===== src/rtl/enc8b10b_pkg.sv =====
// Shared constants, legal control-code check and scheduler state type for the
// 8b/10b transmit path.
package enc8b10b_pkg;

  localparam logic [7:0] K28_5 = 8'hBC;
  localparam logic [7:0] K28_0 = 8'h1C;

  localparam int N_LEGAL_K = 12;
  localparam logic [N_LEGAL_K-1:0][7:0] LEGAL_K = {
    8'h1C, 8'h3C, 8'h5C, 8'h7C, 8'h9C, 8'hBC,
    8'hDC, 8'hFC, 8'hF7, 8'hFB, 8'hFD, 8'hFE
  };

  typedef enum logic [1:0] {OFF, ALIGN, DATA, SKIP} tx_sched_state_t;

  function automatic logic is_legal_k(input logic [7:0] b);
    logic hit;
    hit = 1'b0;
    for (int i = 0; i < N_LEGAL_K; i++) begin
      if (b == LEGAL_K[i]) hit = 1'b1;
    end
    return hit;
  endfunction

endpackage


===== src/rtl/enc8b10b_tx_sched_prbs7.sv =====
// PRBS7 (x^7+x^6+1) byte source; prbs_byte holds the next 8 generated bits,
// newest in bit 0, so its low 7 bits equal the LFSR state after 8 steps.
module enc8b10b_prbs7 (
  input  logic       clk,
  input  logic       rst,
  input  logic       seed,
  input  logic       adv,
  output logic [7:0] prbs_byte
);

  logic [6:0] lfsr_q, lfsr_d;
  logic [6:0] walk;
  logic       fb;

  always_comb begin
    walk      = lfsr_q;
    prbs_byte = '0;
    fb        = 1'b0;
    for (int i = 0; i < 8; i++) begin
      fb        = walk[6] ^ walk[5];
      walk      = {walk[5:0], fb};
      prbs_byte = {prbs_byte[6:0], fb};
    end
    lfsr_d = lfsr_q;
    if (seed)     lfsr_d = 7'h7F;
    else if (adv) lfsr_d = walk;
  end

  always_ff @(posedge clk or negedge rst) begin
    if (!rst) lfsr_q <= 7'h7F;
    else      lfsr_q <= lfsr_d;
  end

endmodule


===== src/rtl/enc8b10b_tx_sched.sv =====
// Transmit symbol scheduler in front of the 8b/10b encoder: comma alignment,
// user data with K28.5 idle fill, periodic K28.0 skip bursts, K-code policing.
// Optional PRBS7 data source when ENC_TX_PRBS_EN is defined (adds prbs_mode).
module enc8b10b_tx_sched
  import enc8b10b_pkg::*;
#(
  parameter int ALIGN_LEN   = 16,
  parameter int SKIP_PERIOD = 1024,
  parameter int SKIP_LEN    = 2
) (
  input  logic       clk,
  input  logic       rst,
  input  logic       link_en,
  input  logic [7:0] s_data,
  input  logic       s_k,
  input  logic       s_valid,
  output logic       s_ready,
  output logic [7:0] enc_data,
  output logic       enc_k,
  output logic       enc_valid,
  input  logic       enc_ready,
  output logic       aligned,
  output logic       err_k
`ifdef ENC_TX_PRBS_EN
  ,
  input  logic       prbs_mode
`endif
);

  localparam logic [7:0]  ALIGN_LAST = 8'(ALIGN_LEN - 1);
  localparam logic [15:0] SKIP_LAST  = 16'(SKIP_PERIOD - 1);
  localparam logic [3:0]  BURST_LAST = 4'(SKIP_LEN - 1);

  tx_sched_state_t state_q, state_d;
  logic [7:0]  align_cnt_q, align_cnt_d;
  logic [15:0] skip_cnt_q, skip_cnt_d;
  logic [3:0]  burst_cnt_q, burst_cnt_d;
  logic [7:0]  enc_data_q, enc_data_d;
  logic        enc_k_q, enc_k_d;
  logic        enc_valid_q, enc_valid_d;
  logic        aligned_q, aligned_d;
  logic        err_k_q, err_k_d;
  logic        load;

`ifdef ENC_TX_PRBS_EN
  logic       prbs_seed, prbs_adv;
  logic [7:0] prbs_byte;

  enc8b10b_prbs7 u_prbs7 (
    .clk       (clk),
    .rst       (rst),
    .seed      (prbs_seed),
    .adv       (prbs_adv),
    .prbs_byte (prbs_byte)
  );
`endif

  always_comb begin
    load        = !enc_valid_q || enc_ready;
    state_d     = state_q;
    align_cnt_d = align_cnt_q;
    skip_cnt_d  = skip_cnt_q;
    burst_cnt_d = burst_cnt_q;
    enc_data_d  = enc_data_q;
    enc_k_d     = enc_k_q;
    enc_valid_d = enc_valid_q;
    aligned_d   = aligned_q;
    err_k_d     = err_k_q;
    s_ready     = 1'b0;
`ifdef ENC_TX_PRBS_EN
    prbs_seed   = 1'b0;
    prbs_adv    = 1'b0;
`endif
    // Nothing moves without a load, so a stalled symbol always completes first.
    if (load) begin
      if (state_q != OFF && !link_en) begin
        state_d     = OFF;
        enc_valid_d = 1'b0;
        aligned_d   = 1'b0;
      end else begin
        case (state_q)
          OFF: begin
            enc_valid_d = 1'b0;
            aligned_d   = 1'b0;
            if (link_en) begin
              state_d     = ALIGN;
              align_cnt_d = '0;
              err_k_d     = 1'b0;
`ifdef ENC_TX_PRBS_EN
              prbs_seed   = 1'b1;
`endif
            end
          end
          ALIGN: begin
            enc_data_d  = K28_5;
            enc_k_d     = 1'b1;
            enc_valid_d = 1'b1;
            aligned_d   = 1'b0;
            align_cnt_d = align_cnt_q + 8'd1;
            if (align_cnt_q == ALIGN_LAST) begin
              state_d    = DATA;
              skip_cnt_d = '0;
            end
          end
          DATA: begin
            enc_data_d  = K28_5;
            enc_k_d     = 1'b1;
            enc_valid_d = 1'b1;
            aligned_d   = 1'b1;
            skip_cnt_d  = skip_cnt_q + 16'd1;
            if (skip_cnt_q == SKIP_LAST) begin
              state_d     = SKIP;
              burst_cnt_d = '0;
            end
`ifdef ENC_TX_PRBS_EN
            if (prbs_mode) begin
              enc_data_d = prbs_byte;
              enc_k_d    = 1'b0;
              prbs_adv   = 1'b1;
            end else
`endif
            begin
              s_ready = 1'b1;
              if (s_valid) begin
                if (s_k && !is_legal_k(s_data)) begin
                  err_k_d = 1'b1;
                end else begin
                  enc_data_d = s_data;
                  enc_k_d    = s_k;
                end
              end
            end
          end
          SKIP: begin
            enc_data_d  = K28_0;
            enc_k_d     = 1'b1;
            enc_valid_d = 1'b1;
            aligned_d   = 1'b1;
            burst_cnt_d = burst_cnt_q + 4'd1;
            if (burst_cnt_q == BURST_LAST) begin
              state_d    = DATA;
              skip_cnt_d = '0;
            end
          end
          default: state_d = OFF;
        endcase
      end
    end
  end

  always_ff @(posedge clk or negedge rst) begin
    if (!rst) begin
      state_q     <= OFF;
      align_cnt_q <= '0;
      skip_cnt_q  <= '0;
      burst_cnt_q <= '0;
      enc_data_q  <= '0;
      enc_k_q     <= 1'b0;
      enc_valid_q <= 1'b0;
      aligned_q   <= 1'b0;
      err_k_q     <= 1'b0;
    end else begin
      state_q     <= state_d;
      align_cnt_q <= align_cnt_d;
      skip_cnt_q  <= skip_cnt_d;
      burst_cnt_q <= burst_cnt_d;
      enc_data_q  <= enc_data_d;
      enc_k_q     <= enc_k_d;
      enc_valid_q <= enc_valid_d;
      aligned_q   <= aligned_d;
      err_k_q     <= err_k_d;
    end
  end

  assign enc_data  = enc_data_q;
  assign enc_k     = enc_k_q;
  assign enc_valid = enc_valid_q;
  assign aligned   = aligned_q;
  assign err_k     = err_k_q;

endmodule


===== config.mk =====
export PLATFORM = ihp-sg13g2
export DESIGN_NAME = enc8b10b_tx_sched
export DESIGN_NICKNAME = d
export VERILOG_FILES = /design/src/rtl/enc8b10b_pkg.sv /design/src/rtl/enc8b10b_tx_sched_prbs7.sv /design/src/rtl/enc8b10b_tx_sched.sv
export SDC_FILE = /design/constraint.sdc
export NUM_CORES = 1
export LEC_CHECK = 0
export BUFFER_PORTS_ARGS = -buffer_cell sg13g2_buf_4
export CORE_AREA = 24 24 137 106
export CTS_BUF_LIST = sg13g2_buf_8
export DETAILED_ROUTE_END_ITERATION = 10
export DIE_AREA = 0 0 161 130
export PLACE_DENSITY = 0.75
export REMOVE_ABC_BUFFERS = 1
export SYNTH_ARGS = -nofsm -noshare
export SYNTH_HDL_FRONTEND = slang
export SYNTH_SLANG_ARGS = --single-unit

===== constraint.sdc =====
create_clock -name clk -period 1.8 [get_ports clk]
set_clock_uncertainty 0.15 [all_clocks]
set_input_delay 0.09 -clock clk [delete_from_list [all_inputs] [get_ports clk]]
set_output_delay 0.09 -clock clk [all_outputs]
set_load 0.005 [all_outputs]

Yosys cells after proc, flatten, opt, wreduce, memory -nomap -nowiden
Cells that the tools add are included.
{"block": "totals", "out_inout_bits": 13, "regBits": 42}
{"block": "classes", "n_mux": 46, "n_addsub": 3, "bitwise": 1, "reduce_logical": 24, "n_eq_ne": 28}
{"operator": "8-bit == test, second input constant", "count": 8}
{"operator": "16-bit one-hot mux with 3 select lines", "count": 1}
{"operator": "16-bit 2-to-1 mux", "count": 2}
{"operator": "1-bit 2-to-1 mux", "count": 26}
{"operator": "8-bit 2-to-1 mux", "count": 3}
{"operator": "8-bit one-hot mux with 3 select lines", "count": 1}
{"operator": "16-bit by 1-bit adder with 16-bit output, second input constant", "count": 1}
{"operator": "16-bit by 10-bit == test with 1-bit output, second input constant", "count": 1}
{"operator": "8-bit by 7-bit == test with 1-bit output, second input constant", "count": 2}
{"operator": "8-bit one-hot mux with 2 select lines", "count": 1}
{"operator": "2-bit inequality test, second input constant", "count": 6}
{"operator": "3-bit inequality test, second input constant", "count": 4}
{"operator": "2-bit 2-to-1 mux", "count": 5}
{"operator": "5-bit AND reduction", "count": 2}
{"operator": "2-bit nonzero test", "count": 5}
{"operator": "8-bit by 1-bit adder with 8-bit output, second input constant", "count": 1}
{"operator": "8-bit by 4-bit == test with 1-bit output, second input constant", "count": 1}
{"operator": "8-bit by 5-bit == test with 1-bit output, second input constant", "count": 1}
{"operator": "8-bit by 6-bit == test with 1-bit output, second input constant", "count": 1}
{"operator": "1-bit one-hot mux with 2 select lines", "count": 4}
{"operator": "2-bit one-hot mux with 4 select lines", "count": 1}
{"operator": "4-bit one-hot mux with 2 select lines", "count": 1}
{"operator": "4-bit AND reduction", "count": 2}
{"operator": "3-bit AND reduction", "count": 2}
{"operator": "14 further kinds", "count": 20}

Longest topological paths before layout
Gate-level depths: netlist of the first run.
{"block": "depth", "word_depth": 22, "ltp_mapped": 8, "mapped_depth_nobuf": 6}

Least setup slack after synthesis of the first run
No wires, ideal clock.
{"block": "synth_path", "path_type": "reg-to-reg", "startpoint": "register skip_cnt_q[0]", "endpoint": "register skip_cnt_q[15]", "setup_ps": 119, "stages_incl_launch_ff": 7, "slack_ps": 517, "arrival_time_ps": 1014, "path_cell_list": "dfrbpq_1 nand4_1 buf_4 nor4_2 nand4_1 a21o_1 a21o_1"}
{"block": "synth_between", "elab_chain_len": 2}
{"item": "start: declaration", "line": "enc8b10b_tx_sched.sv:36", "text": "logic [15:0] skip_cnt_q, skip_cnt_d;"}
{"item": "start signal: assignment", "line": "enc8b10b_tx_sched.sv:165", "text": "skip_cnt_q <= skip_cnt_d;"}
{"item": "16-bit by 1-bit adder with 16-bit output", "line": "enc8b10b_tx_sched.sv:110", "text": "skip_cnt_d = skip_cnt_q + 16'd1;"}
{"item": "16-bit one-hot mux with 3 select lines", "line": "enc8b10b_tx_sched.sv:81", "text": "case (state_q)"}
No other way between the ends.
A chain may end at the register's enable or synchronous reset.

Worst setup path in the final report of the first run
{"block": "layout_path", "startpoint": "register skip_cnt_q[0]", "endpoint": "register skip_cnt_q[14]"}
The elaborated chain is that of the path after synthesis.

==> results of run 1 <==
==> Yosys cell counts <==
cell type,count,share of area [%]
dfrbpq_1,42,51
o21ai_1,33,7.4
nor2_1,21,3.7
inv_1,20,2.7
a21oi_1,18,4.0
nand2_1,17,3.0
nand3_1,16,3.6
nor3_1,13,2.9
a21o_1,12,3.7
a22oi_1,10,2.7
and2_1,9,2.0
nand2b_1,7,1.6
nand4_1,5,1.3
buf_2,4,0.89
nor4_1,4,1.1
or2_1,4,0.89
xnor2_1,4,1.4
buf_4,3,1.1
nor2b_1,3,0.67
buf_1,2,0.36
mux2_1,2,0.89
nand3b_1,2,0.62
nor3_2,2,0.80
nor4_2,2,1.1
and4_1,1,0.36
nor2b_2,1,0.31
or4_1,1,0.36
==> sequential cells by signal, summed over array words and instances (netlist names) <==
register     flops
err_k            1
enc_data         8
burst_cnt_q      4
skip_cnt_q      16
aligned          1
enc_valid        1
align_cnt_q      8
state_q          2
enc_k            1
==> kinds of logic after synthesis <==
family          after synthesis  synth area share [%]
xor+xnor                      4                  1.43
compound gates               73                  17.8
simple gates                108                  24.3
flops                        42                  50.6
buf+inv                      29                  5.00
mux                           2                 0.892
==> power by group <==
part           switching [W]  total, W  internal [W]
combinational       0.000287  0.000559      0.000273
clock               0.000260  0.000637      0.000377
sequential          0.000119   0.00161       0.00149
total               0.000665   0.00281       0.00214
==> path summary, 6_finish.rpt <==
check,start,to,slack [ns],cells after the start
max in group asynchronous,rst,enc_data[1],0.68,4
min in group asynchronous,rst,skip_cnt_q[13],0.34,2
worst min register to register,err_k,err_k,0.15,2
worst min-delay path,enc_ready,enc_valid,0.03,3
worst max-delay path,skip_cnt_q[0],skip_cnt_q[14],0.21,5
worst max register to register,skip_cnt_q[0],skip_cnt_q[14],0.21,5
==> tightest hold or removal path: stages <==
cell     delay [ns]
buf_4          0.07
nor2b_1        0.08
a21o_1         0.09
==> repair_timing <==
item | 4_1_cts | 5_1_grt
endpoints found under the hold margin | 17 | 0
hold buffers | 12 | 0
setup buffers | 0 | 0
==> stage by stage <==
step | instances | area (sq um)
2_1_floorplan | 249 | 3970
3_3_place_gp | 294 | 4490
3_5_place_dp | 294 | 4490
4_1_cts | 321 | 4930
5_1_grt | 321 | 4930
6_report | 321 | 4930
==> cell type report <==
| cell class | instances | area, sq um | share of cell area, % |
|---|---|---|---|
| flip-flops and latches | 42 | 2060 | 41.7 |
| clock inverters | 6 | 32.7 | 0.662 |
| repair buffers | 57 | 711 | 14.4 |
| multi-input cells | 187 | 1810 | 36.7 |
| inverters | 20 | 109 | 2.21 |
| clock buffers | 9 | 212 | 4.31 |
==> routing by layer <==
metal | share of wire [%] | global-route usage [%]
Metal3 | 46 | 8.98
Metal2 | 52 | 12.5
Metal4 | 1.8 | 0.0847
Metal5 | 0 | 0
==> results.txt, run 1 <==
* Final hold violations: 0
* TAP cells: 0
- TritonCTS built the clock tree.
- The library cell used most frequently in the layout, excluding fill and tap cells, is dfrbpq_1.
* Die outline area: 0.0209 sq mm
* Area growth from synthesis to layout: 21.2%
- DR iter-0 viols: 115
- Mean number of vias per cell: about 6.3
- Power per cell area: ~570 mW/mm^2
* Master cell of the clock root buffer: buf_8
* Cell variety after synth: 27
- The clock passes through at most 2 buffers.
* Slowest Stage Delay on Critical Path: ~0.43 ns
- The die is 130 microns tall.
* Final worst hold slack: 0.0339 ns
* Final net count: 331
* HPWL after detailed placement: ~5600 microns
* CTS buffer count: 9
* Effective utilization at floorplan: 45.4%
- Commonest non-fill, non-tap cells in the layout: dfrbpq_1, o21ai_1, inv_1, buf_4, nor2_1
- At the worst endpoint, the arrival time is 1.50 ns.
- IO Count: 27
* WS Path Type: flip-flop to flip-flop
* DRC Markers: 0
- Final ANT Viol Nets: 0
- The count of pins over their slew limit came to 0.
* Post-synthesis cell count: 258
* Port Buffers: 26
- Detailed-routing iteration count for the pre-antenna-repair pass: 4
- STA puts the critical path data required time at 1.70 ns.
- Number of rows in the core area: 21
- Final worst-path cycle share: roughly 90%
* Share of synthesized area occupied by flip-flops and latches: 50.6%
* Setup repair after global routing missed its margin: no
* Largest net degree at the start of global routing: 9
- Peak ir drop on the vdd network: 4.43 mV
- The congestion estimate from routability-driven global placement came to around 0.53.
* Period minus WS final: 1.59 ns
- Worst min-delay path category: input pin to flip-flop
* Insertion delay of the later-clocked pin in the worst-skew pair: 0.17 ns
- At the pin with the least slew margin, the transition time is 0.394 ns.
- Slew margin rel.: 84.3%
* Per-cell routed wire length: 24.2 microns
- Achievable clock frequency: approximately 0.63 GHz
* X dimension of the die: 161 microns
* Vias in the first global route: 2097
- Residual overflow from global routing: 0
- Routed Metal4 length: between 100 and 150 microns
* Metal3 layer wire length in the routed design: 3580 microns
- Startpoint Class: flip-flop
- The worst setup path is captured at a flip-flop.
- Count of buffering cells on the critical path with inverters included: 0
- Fraction of final layout cells sized beyond drive strength 1: 12.5%
- Synthesized flop and latch total: between 40 and 50
- Total standard cell area after synthesis: 0.00407 sq mm
* Overall Power: 0.00281 W
* Sum of routed wire length over all layers: 7770 microns
- Number of max-fanout violations in the final report: 0
- Cell repeated most along the worst path: o21ai_1
* Worst-path maximum fanout: 8
- # setup viols final: 0
- At the placement stage, the worst setup path has a slack of 0.205 ns.
- Leak: 281 nW
- Across the run, the number of max-cap violations was 0.
- Layout filler cell count: slightly below 500
- After floorplanning, the core was sized to cover 0.00895 sq mm.
- On the critical path, the stage with the largest delay is an instance of nor4_1.
- The flow ran to the end, and the final reports show no timing, DRC or antenna violations.
- Slack of the critical path: a little over 0.2 ns
* Metal2 layer wirelength in the final routing: ~4100 microns
- Clock-pin slew on the worst setup and hold paths: 0.03 ns
* Total number of yosys warnings: 1
- Number of antenna diodes: 0
- The kind of cell with the highest combined delay along the critical path is simple AND/OR/NAND/NOR gates.
* Vias after detailed routing: slightly above 2000
* Avg Inst Size Synth: ~16 sq um
- Gates resized during post-CTS repair numbered 0.
* Final TNS setup: 0 ns
- Traced cell by cell, the critical path runs through nand4_1, nor4_1, a21oi_1, o21ai_1, o21ai_1.
- The initial antenna violation count came to 0.
- Global-route wire length before repair: 13000 microns
- Total routing resource utilization after global routing: 5.31%
* TritonCTS Sinks: 42
- The clock tree synthesis step divided the H-tree into 3 levels.
- Util after Layout: between 50% and 60%
Note: power is estimated with default switching activity, not from simulation.
==> inputs of run 2 (changes only) <==
--- a/config.mk
+++ b/config.mk
@@ -5,12 +5,13 @@
 export SDC_FILE = /design/constraint.sdc
 export NUM_CORES = 1
 export LEC_CHECK = 0
-export BUFFER_PORTS_ARGS = -buffer_cell sg13g2_buf_4
-export CORE_AREA = 24 24 137 106
+export BUFFER_PORTS_ARGS = -buffer_cell sg13g2_buf_1
+export CORE_AREA = 24 24 167 128
 export CTS_BUF_LIST = sg13g2_buf_8
 export DETAILED_ROUTE_END_ITERATION = 10
-export DIE_AREA = 0 0 161 130
-export PLACE_DENSITY = 0.75
+export DIE_AREA = 0 0 191 152
+export MAX_ROUTING_LAYER = Metal4
+export PLACE_DENSITY = 0.53
 export REMOVE_ABC_BUFFERS = 1
 export SYNTH_ARGS = -nofsm -noshare
 export SYNTH_HDL_FRONTEND = slang
==> run 2 against run 1 <==
Cell area decreased by 5.3%. Fmax increased by 7.6%. Clock power about the same. Die area increased by 39%. Register-to-register slack improved by 0.11 ns. Clock-buffer cell count unchanged. Critical path depth increased by 1. Critical endpoint is now skip_cnt_q[15].
==> results.txt, run 2 (synthesis results as in run 1) <==
- Run status: finished clean (unchanged).
* Leak: 598 nW (was 281 nW)
- The post-layout worst setup margin was 0.320 ns (was 0.207 ns).
- Per-cell routed wire length: 24.8 microns (was 24.2 microns)
- The initial antenna violation count is 0 (unchanged).
- Number of H-tree branching levels: 3 (unchanged)
* Core area: 0.0140 sq mm (was 0.00895 sq mm)
* Max-cap violations: 0 (unchanged)
- The count of routing violations after the opening detailed-route iteration came to 119 (was 115).
* Final worst hold slack: 0.00215 ns (was 0.0339 ns)
- The standard-cell row count is 26 (was 21).
* Final worst-path cycle share: 82.2% (was 88.5%)
* Total routing resource utilization after global routing: 5.36% (was 5.31%)
* Layout filler cell count: 940 (was 490)
- The post-cts sizing count is 0 (unchanged).
* Peak ir drop on the vdd network: 4.11 mV (was 4.43 mV)
* Total non-filler cell area in the finished layout: 0.00467 sq mm (was 0.00493 sq mm)
- The well-tap cell count came to 0 (unchanged).
* Area growth from synthesis to layout: 14.8% (was 21.2%)
- The data required time of the critical path is 1.71 ns (was 1.70 ns).
- Residual overflow from global routing: 0 (unchanged)
- Worst-path maximum fanout: 8 (unchanged)
- The buffers inserted during post-CTS setup optimization came to 0 (unchanged).
* Largest net degree at the start of global routing: 9 (unchanged)
* Power per cell area: 587 mW/mm^2 (was 569 mW/mm^2)
- Slew at the pin closest to its max-slew limit: 0.346 ns (was 0.394 ns)
* Final net count: 326 (was 331)
* Clock-pin slew on the worst setup and hold paths: 0.03 ns (about the same)
- The fraction of final layout cells sized beyond drive strength 1 is 4.75% (was 12.5%).
* Kind of capture point of the worst setup path: flip-flop (unchanged)
- The number of top-level pins came to 27 (unchanged).
- Placed Instance Area: 0.00429 sq mm (was 0.00449 sq mm)
* WS Path Type: flip-flop to flip-flop (unchanged)
- The global placement routability congestion came to 0.639 (was 0.531).
- Final ANT Viol Nets: 0 (unchanged)
- The sum of net half-perimeters after detailed placement was 5940 microns (was 5640 microns).
* TritonCTS Sinks: 42 (unchanged)
- Placed insts: 293 (was 294)
* Achievable clock frequency: 0.676 GHz (was 0.628 GHz)
- Detailed-routing iteration count for the pre-antenna-repair pass: 4 (unchanged)
* Number of flip-flops under the largest register name: 16 (unchanged)
- Final TNS setup: 0 ns (unchanged)
* Vias after detailed routing: 1955 (was 2016)
* Insertion delay of the later-clocked pin in the worst-skew pair: 0.17 ns (about the same)
* Final hold violations: 0 (unchanged)
- The number of global-route vias before repair was 2103 (was 2097).
* Global-route wire length before repair: 13000 microns (about the same)
* Critical Path AT: 1.39 ns (was 1.50 ns)
- The total setup violations reported at the end of the flow was 0 (unchanged).
- Die outline area: 0.0290 sq mm (was 0.0209 sq mm)
- Minimum setup slack after placement: 0.343 ns (was 0.205 ns)
* Number of antenna diodes: 0 (unchanged)
- The vertical die dimension came to 152 microns (was 130 microns).
* Max-slew violation count: 0 (unchanged)
* Mean number of vias per cell: 6.19 (was 6.28)
* Commonest non-fill, non-tap cells in the layout: buf_1, dfrbpq_1, o21ai_1 (was dfrbpq_1, o21ai_1, inv_1, buf_4, nor2_1)
* Final instance count without filler cells: 316 (was 321)
* Sum of routed wire length over all layers: 7850 microns (was 7770 microns)
- The class of the tightest hold or removal check is input pin to flip-flop (unchanged).
* Register name with the most flops: skip_cnt_q (unchanged)
* Port Buffers: 26 (unchanged)
* CTS max path bufs: 2 (unchanged)
- The worst-case headroom to the max-slew limit was 86.2% (was 84.3%).
* X dimension of the die: 191 microns (was 161 microns)
* TritonCTS clock tree: built (unchanged)
- The effective utilization at floorplan came to 29.0% (was 45.4%).
- Most frequent standard cell in the layout excluding fill and tap cells: buf_1 (was dfrbpq_1)
* Number of max-fanout violations in the final report: 0 (unchanged)
- Master cell of the clock root buffer: buf_8 (unchanged)
* CTS buffer count: 9 (unchanged)
- Period minus WS final: 1.48 ns (was 1.59 ns)
* Setup repair after global routing missed its margin: no (unchanged)
- DRC Markers: 0 (unchanged)
- Startpoint Class: flip-flop (unchanged)
==> run 2: report_power, final <==
| part | internal (W) | total, W | switching (W) |
|---|---|---|---|
| Sequential | 0.00149 | 0.00160 | 0.000108 |
| Combinational | 0.000218 | 0.000505 | 0.000287 |
| Clock | 0.000377 | 0.000636 | 0.000258 |
==> run 2: critical path: stages (launching register included) <==
cell and delay [ns]:
dfrbpq_1 0.24, nand4_1 0.10, buf_1 0.17, nor4_2 0.23
nand4_1 0.20, a21o_1 0.15, a21o_1 0.11
==> run 2: repair_timing <==
item	4_1_cts	5_1_grt
endpoints found under the hold margin	8	0
hold buffers	8	0
endpoints found under the setup margin	0	0
==> run 2: path summary, 6_finish.rpt <==
| check | start | to | slack, ns | cells past startpoint |
|---|---|---|---|---|
| worst max-delay path | skip_cnt_q[0] | skip_cnt_q[15] | 0.32 | 6 |
| worst min-delay path | s_valid | err_k | 0.002 | 3 |
| worst max register to register | skip_cnt_q[0] | skip_cnt_q[15] | 0.32 | 6 |
| worst min register to register | err_k | err_k | 0.14 | 2 |
| max in group asynchronous | rst | enc_data[3] | 0.91 | 3 |
| min in group asynchronous | rst | burst_cnt_q[0] | 0.10 | 1 |
==> run 2: layer usage <==
metal,routed length [microns],vias to the layer above,global-route usage (%)
Metal4,47,0,0
Metal2,3800,891,8.45
Metal1,-,1049,-
Metal3,4000,15,7.15
Metal5,0,-,-
==> run 2: metrics by stage <==
step | power [W] | util (%)
after global routing | 0.00290 | 33.3
after detailed placement | 0.00212 | 30.7
final | 0.00274 | 33.3
after CTS | 0.00277 | 33.3
after floorplan | 0.00190 | -
after global placement | 0.00211 | 30.7
==> run 2: area by class of cell <==
| type | instances | area [sq um] | share of cell area, % |
|---|---|---|---|
| Clock buffer | 9 | 212 | 4.55 |
| Clock inverter | 6 | 32.7 | 0.699 |
| Inverter | 20 | 109 | 2.33 |
| Sequential cell | 42 | 2060 | 44.1 |
| Timing Repair Buffer | 52 | 452 | 9.67 |
| Multi-Input combinational cell | 187 | 1810 | 38.7 |
==> inputs of run 3 (changes only) <==
--- a/config.mk
+++ b/config.mk
@@ -11,7 +11,7 @@
 export DETAILED_ROUTE_END_ITERATION = 10
 export DIE_AREA = 0 0 191 152
 export MAX_ROUTING_LAYER = Metal4
-export PLACE_DENSITY = 0.53
+export PLACE_DENSITY = 0.55
 export REMOVE_ABC_BUFFERS = 1
 export SYNTH_ARGS = -nofsm -noshare
 export SYNTH_HDL_FRONTEND = slang
==> constraint.sdc (replaced) <==
create_clock -name clk -period 1.3 [get_ports clk]
set_clock_uncertainty 0.15 [all_clocks]
set_input_delay 0.065 -clock clk [delete_from_list [all_inputs] [get_ports clk]]
set_output_delay 0.065 -clock clk [all_outputs]
set_load 0.005 [all_outputs]
==> run 3 against run 2 <==
The run now ends with setup timing unresolved. Power increased by 45%. Hold slack improved by 0.028 ns. Non-clock buffer count increased by 51. Register-to-register slack got worse by 0.33 ns. Critical endpoint unchanged. Largest cell class unchanged. Largest power group unchanged. Highest routed layer unchanged.
==> results.txt, run 3 (synthesis results as in run 1) <==
- Residual overflow from global routing: 0 (unchanged)
- The logic depth of the worst register-to-register path came to 6 (unchanged).
- Clock-pin slew on the worst setup and hold paths: 0.03 ns (about the same)
* Final ANT Viol Nets: 0 (unchanged)
- The effective utilization at floorplan is 29.0% (unchanged).
- Proportion of power drawn by the clock network: 22.0% (was 23.2%)
- Reg-to-reg setup timing slack: -0.009 ns (was 0.32 ns)
- The standard-cell row count was 26 (unchanged).
- Die outline area: 0.0290 sq mm (unchanged)
- Mean number of vias per cell: 5.97 (was 6.19)
- The sum of net half-perimeters after detailed placement is 6510 microns (was 5940 microns).
- Achievable clock frequency: 0.764 GHz (was 0.676 GHz)
* Fraction of power consumed by sequential logic: 55.0% (was 58.3%)
- Max-cap violations: 0 (unchanged)
- Overall Power: 0.00398 W (was 0.00274 W)
- The area added between synthesis and finish is 28.5% (was 14.8%).
* CTS max path bufs: 2 (unchanged)
- The global-route wire length before repair was 13700 microns (was 13000 microns).
- Cell depth of the worst min-delay path: 2 (was 3)
* IO Count: 27 (unchanged)
- The power per cell area came to 761 mW/mm^2 (was 587 mW/mm^2).
* Placed Instance Area: 0.00464 sq mm (was 0.00429 sq mm)
- The transition time at the pin with the least slew margin is 0.192 ns (was 0.346 ns).
- The remaining design rule violation count is 0 (unchanged).
* Sum of routed wire length over all layers: 8590 microns (was 7850 microns)
- The critical path startpoint category was a flip-flop (unchanged).
- Worst-path maximum fanout: 5 (was 8)
* Sw Pwr: 0.000962 W (was 0.000654 W)
* Port Buffers: 26 (unchanged)
* Core area: 0.0140 sq mm (unchanged)
* Final hold violations: 0 (unchanged)
- The number of cells on the critical path came to 6 (unchanged).
- Critical Path AT: 1.22 ns (was 1.39 ns)
- The number of flip-flops in the largest register came to 16 (unchanged).
- Setup repair after global routing missed its margin: yes (was no).
- Most frequent standard cell in the layout excluding fill and tap cells: buf_1 (unchanged)
- Commonest non-fill, non-tap cells in the layout: buf_1, dfrbpq_1, o21ai_1 (unchanged)
- Insertion delay of the later-clocked pin in the worst-skew pair: 0.17 ns (about the same)
- Per-cell routed wire length: 23.4 microns (was 24.8 microns)
- The well-tap cell count is 0 (unchanged).
- Final net count: 377 (was 326)
* Slowest Stage Delay on Critical Path: 0.19 ns (was 0.24 ns)
- Internal portion of total power: 0.00302 W (was 0.00209 W)
* Number of max-fanout violations in the final report: 0 (unchanged)
- The fraction of final layout cells sized beyond drive strength 1 is 12.3% (was 4.75%).
* Register name with the most flops: skip_cnt_q (unchanged)
* # setup viols final: 1 (was 0)
* DR iter-0 viols: 130 (was 119)
- Slew margin rel.: 92.4% (was 86.2%)
* WS Path Type: flip-flop to flip-flop (unchanged)
- Kind of capture point of the worst setup path: flip-flop (unchanged)
- The largest net degree at the start of global routing came to 9 (unchanged).
- The minimum period implied by the final worst setup slack was 1.31 ns (was 1.48 ns).
* Run status: finished, violations left (was finished clean)
- Leak: 569 nW (was 598 nW)
* CTS buffer count: 9 (unchanged)
* Vias in the first global route: 2281 (was 2103)
- The total number of vias was 2190 (was 1955).
- The count of buffering cells on the critical path with inverters included is 1 (unchanged).
- The combinational share of power came to 23.0% (was 18.4%).
- Crit-path cells: nand4_1, buf_4, nor4_2, nand4_1, a21o_1, a21o_1 (was nand4_1, buf_1, nor4_2, nand4_1, a21o_1, a21o_1)
- Share of total power consumed by net switching: 24.2% (was 23.9%)
- The count of H-tree levels built during CTS came to 3 (unchanged).
- Total routing resource utilization after global routing: 5.62% (was 5.36%)
- Max-slew violation count: 0 (unchanged)
- Family of cells with the greatest summed delay on the critical path: simple AND/OR/NAND/NOR gates (unchanged)
- Master cell of the clock root buffer: buf_8 (unchanged)
- Final worst-path cycle share: 101% (was 82.2%)
- The maximum resistive drop on vdd was 11.6 mV (was 4.11 mV).
- GP Congestion: 0.635 (was 0.639)
* Initial antenna violation count: 0 (unchanged)
- The finished layout cell area was 0.00523 sq mm (was 0.00467 sq mm).
* TritonCTS clock tree: built (unchanged)
- The data required time of the critical path is 1.21 ns (was 1.71 ns).
- The vertical die dimension is 152 microns (unchanged).
* Worst min-delay path category: input pin to flip-flop (unchanged)
* Slack of the critical path: -0.00912 ns (was 0.320 ns)
- X dimension of the die: 191 microns (unchanged)
- The detailed-routing iteration count for the pre-antenna-repair pass is 4 (unchanged).
- The number of sinks on the clock net came to 42 (unchanged).
* Failing checks: setup timing
- The cell at the slowest stage of the critical path was nand4_1 (was dfrbpq_1).
- Number of antenna diodes: 0 (unchanged)
==> run 3: cell types whose count changed in the layout (fill, tap and decap cells not counted), sizes merged <==
| cell | before | now |
|---|---|---|
| buf | 53 | 102 |
| dlygate4sd3 | 8 | 10 |
==> run 3: power groups by stage <==
stage | sequential, W | clock (W) | combinational (W)
floorplan | 0.00220 | 0 | 0.000436
global placement | 0.00219 | 0 | 0.000830
detailed placement | 0.00219 | 0 | 0.000842
CTS | 0.00218 | 0.000889 | 0.000863
global route | 0.00222 | 0.000951 | 0.00103
finish | 0.00219 | 0.000876 | 0.000915
==> run 3: layout make-up <==
class | instances | area, sq um
Fill cell | 922 | 8780
Sequential cell | 42 | 2070
Multi-Input combinational cell | 187 | 1870
Timing Repair Buffer | 103 | 940
Clock buffer | 9 | 212
Inverter | 20 | 109
Clock inverter | 6 | 32.7
==> run 3: what timing repair did <==
action,CTS,global route
hold endpoints to repair,10,0
resized for setup,1,21
hold buffers,10,0
setup buffers,0,8
setup endpoints to repair,4,28
pin swaps,2,16
==> run 3: worst reg2reg max path: stages, from the launching register on <==
cell	delay (ns)
dfrbpq_1	0.18
nand4_1	0.13
buf_4	0.12
nor4_2	0.15
nand4_1	0.19
a21o_1	0.16
a21o_1	0.11
==> run 3: path summary, 6_finish.rpt <==
check | endpoint | startpoint
worst max register to register | skip_cnt_q[15] | skip_cnt_q[3]
worst max-delay path | skip_cnt_q[15] | skip_cnt_q[3]
max in group asynchronous | skip_cnt_q[4] | rst
min in group asynchronous | skip_cnt_q[10] | rst
worst min-delay path | enc_valid | link_en
worst min register to register | err_k | err_k
==> run 3: through the flow <==
| stage | hold WS, ns | worst slack, ns | TNS, ns | util (%) | instances |
|---|---|---|---|---|---|
| final | 0.0299 | -0.00912 | -0.00912 | 37.3 | 367 |
| after global routing | 0.0260 | -0.0756 | -0.117 | 37.3 | 367 |
| after detailed placement | 0.110 | -0.0443 | -0.0665 | 33.1 | 334 |
| after floorplan | 0.0119 | -0.283 | -2.23 | - | 249 |
| after global placement | 0.108 | -0.0159 | -0.0159 | 33.1 | 334 |
| after CTS | 0.0190 | 0.0108 | 0 | 36.0 | 359 |
==> run 3: layer usage <==
metal | part of all wire [%] | up-vias | track usage [%] | wire length (microns)
Metal2 | 49 | 1004 | 8.77 | 4170
Metal3 | 50 | 31 | 7.57 | 4320
Metal1 | - | 1155 | - | -
Metal5 | 0 | - | - | 0
Metal4 | 1.1 | 0 | 0.0151 | 97
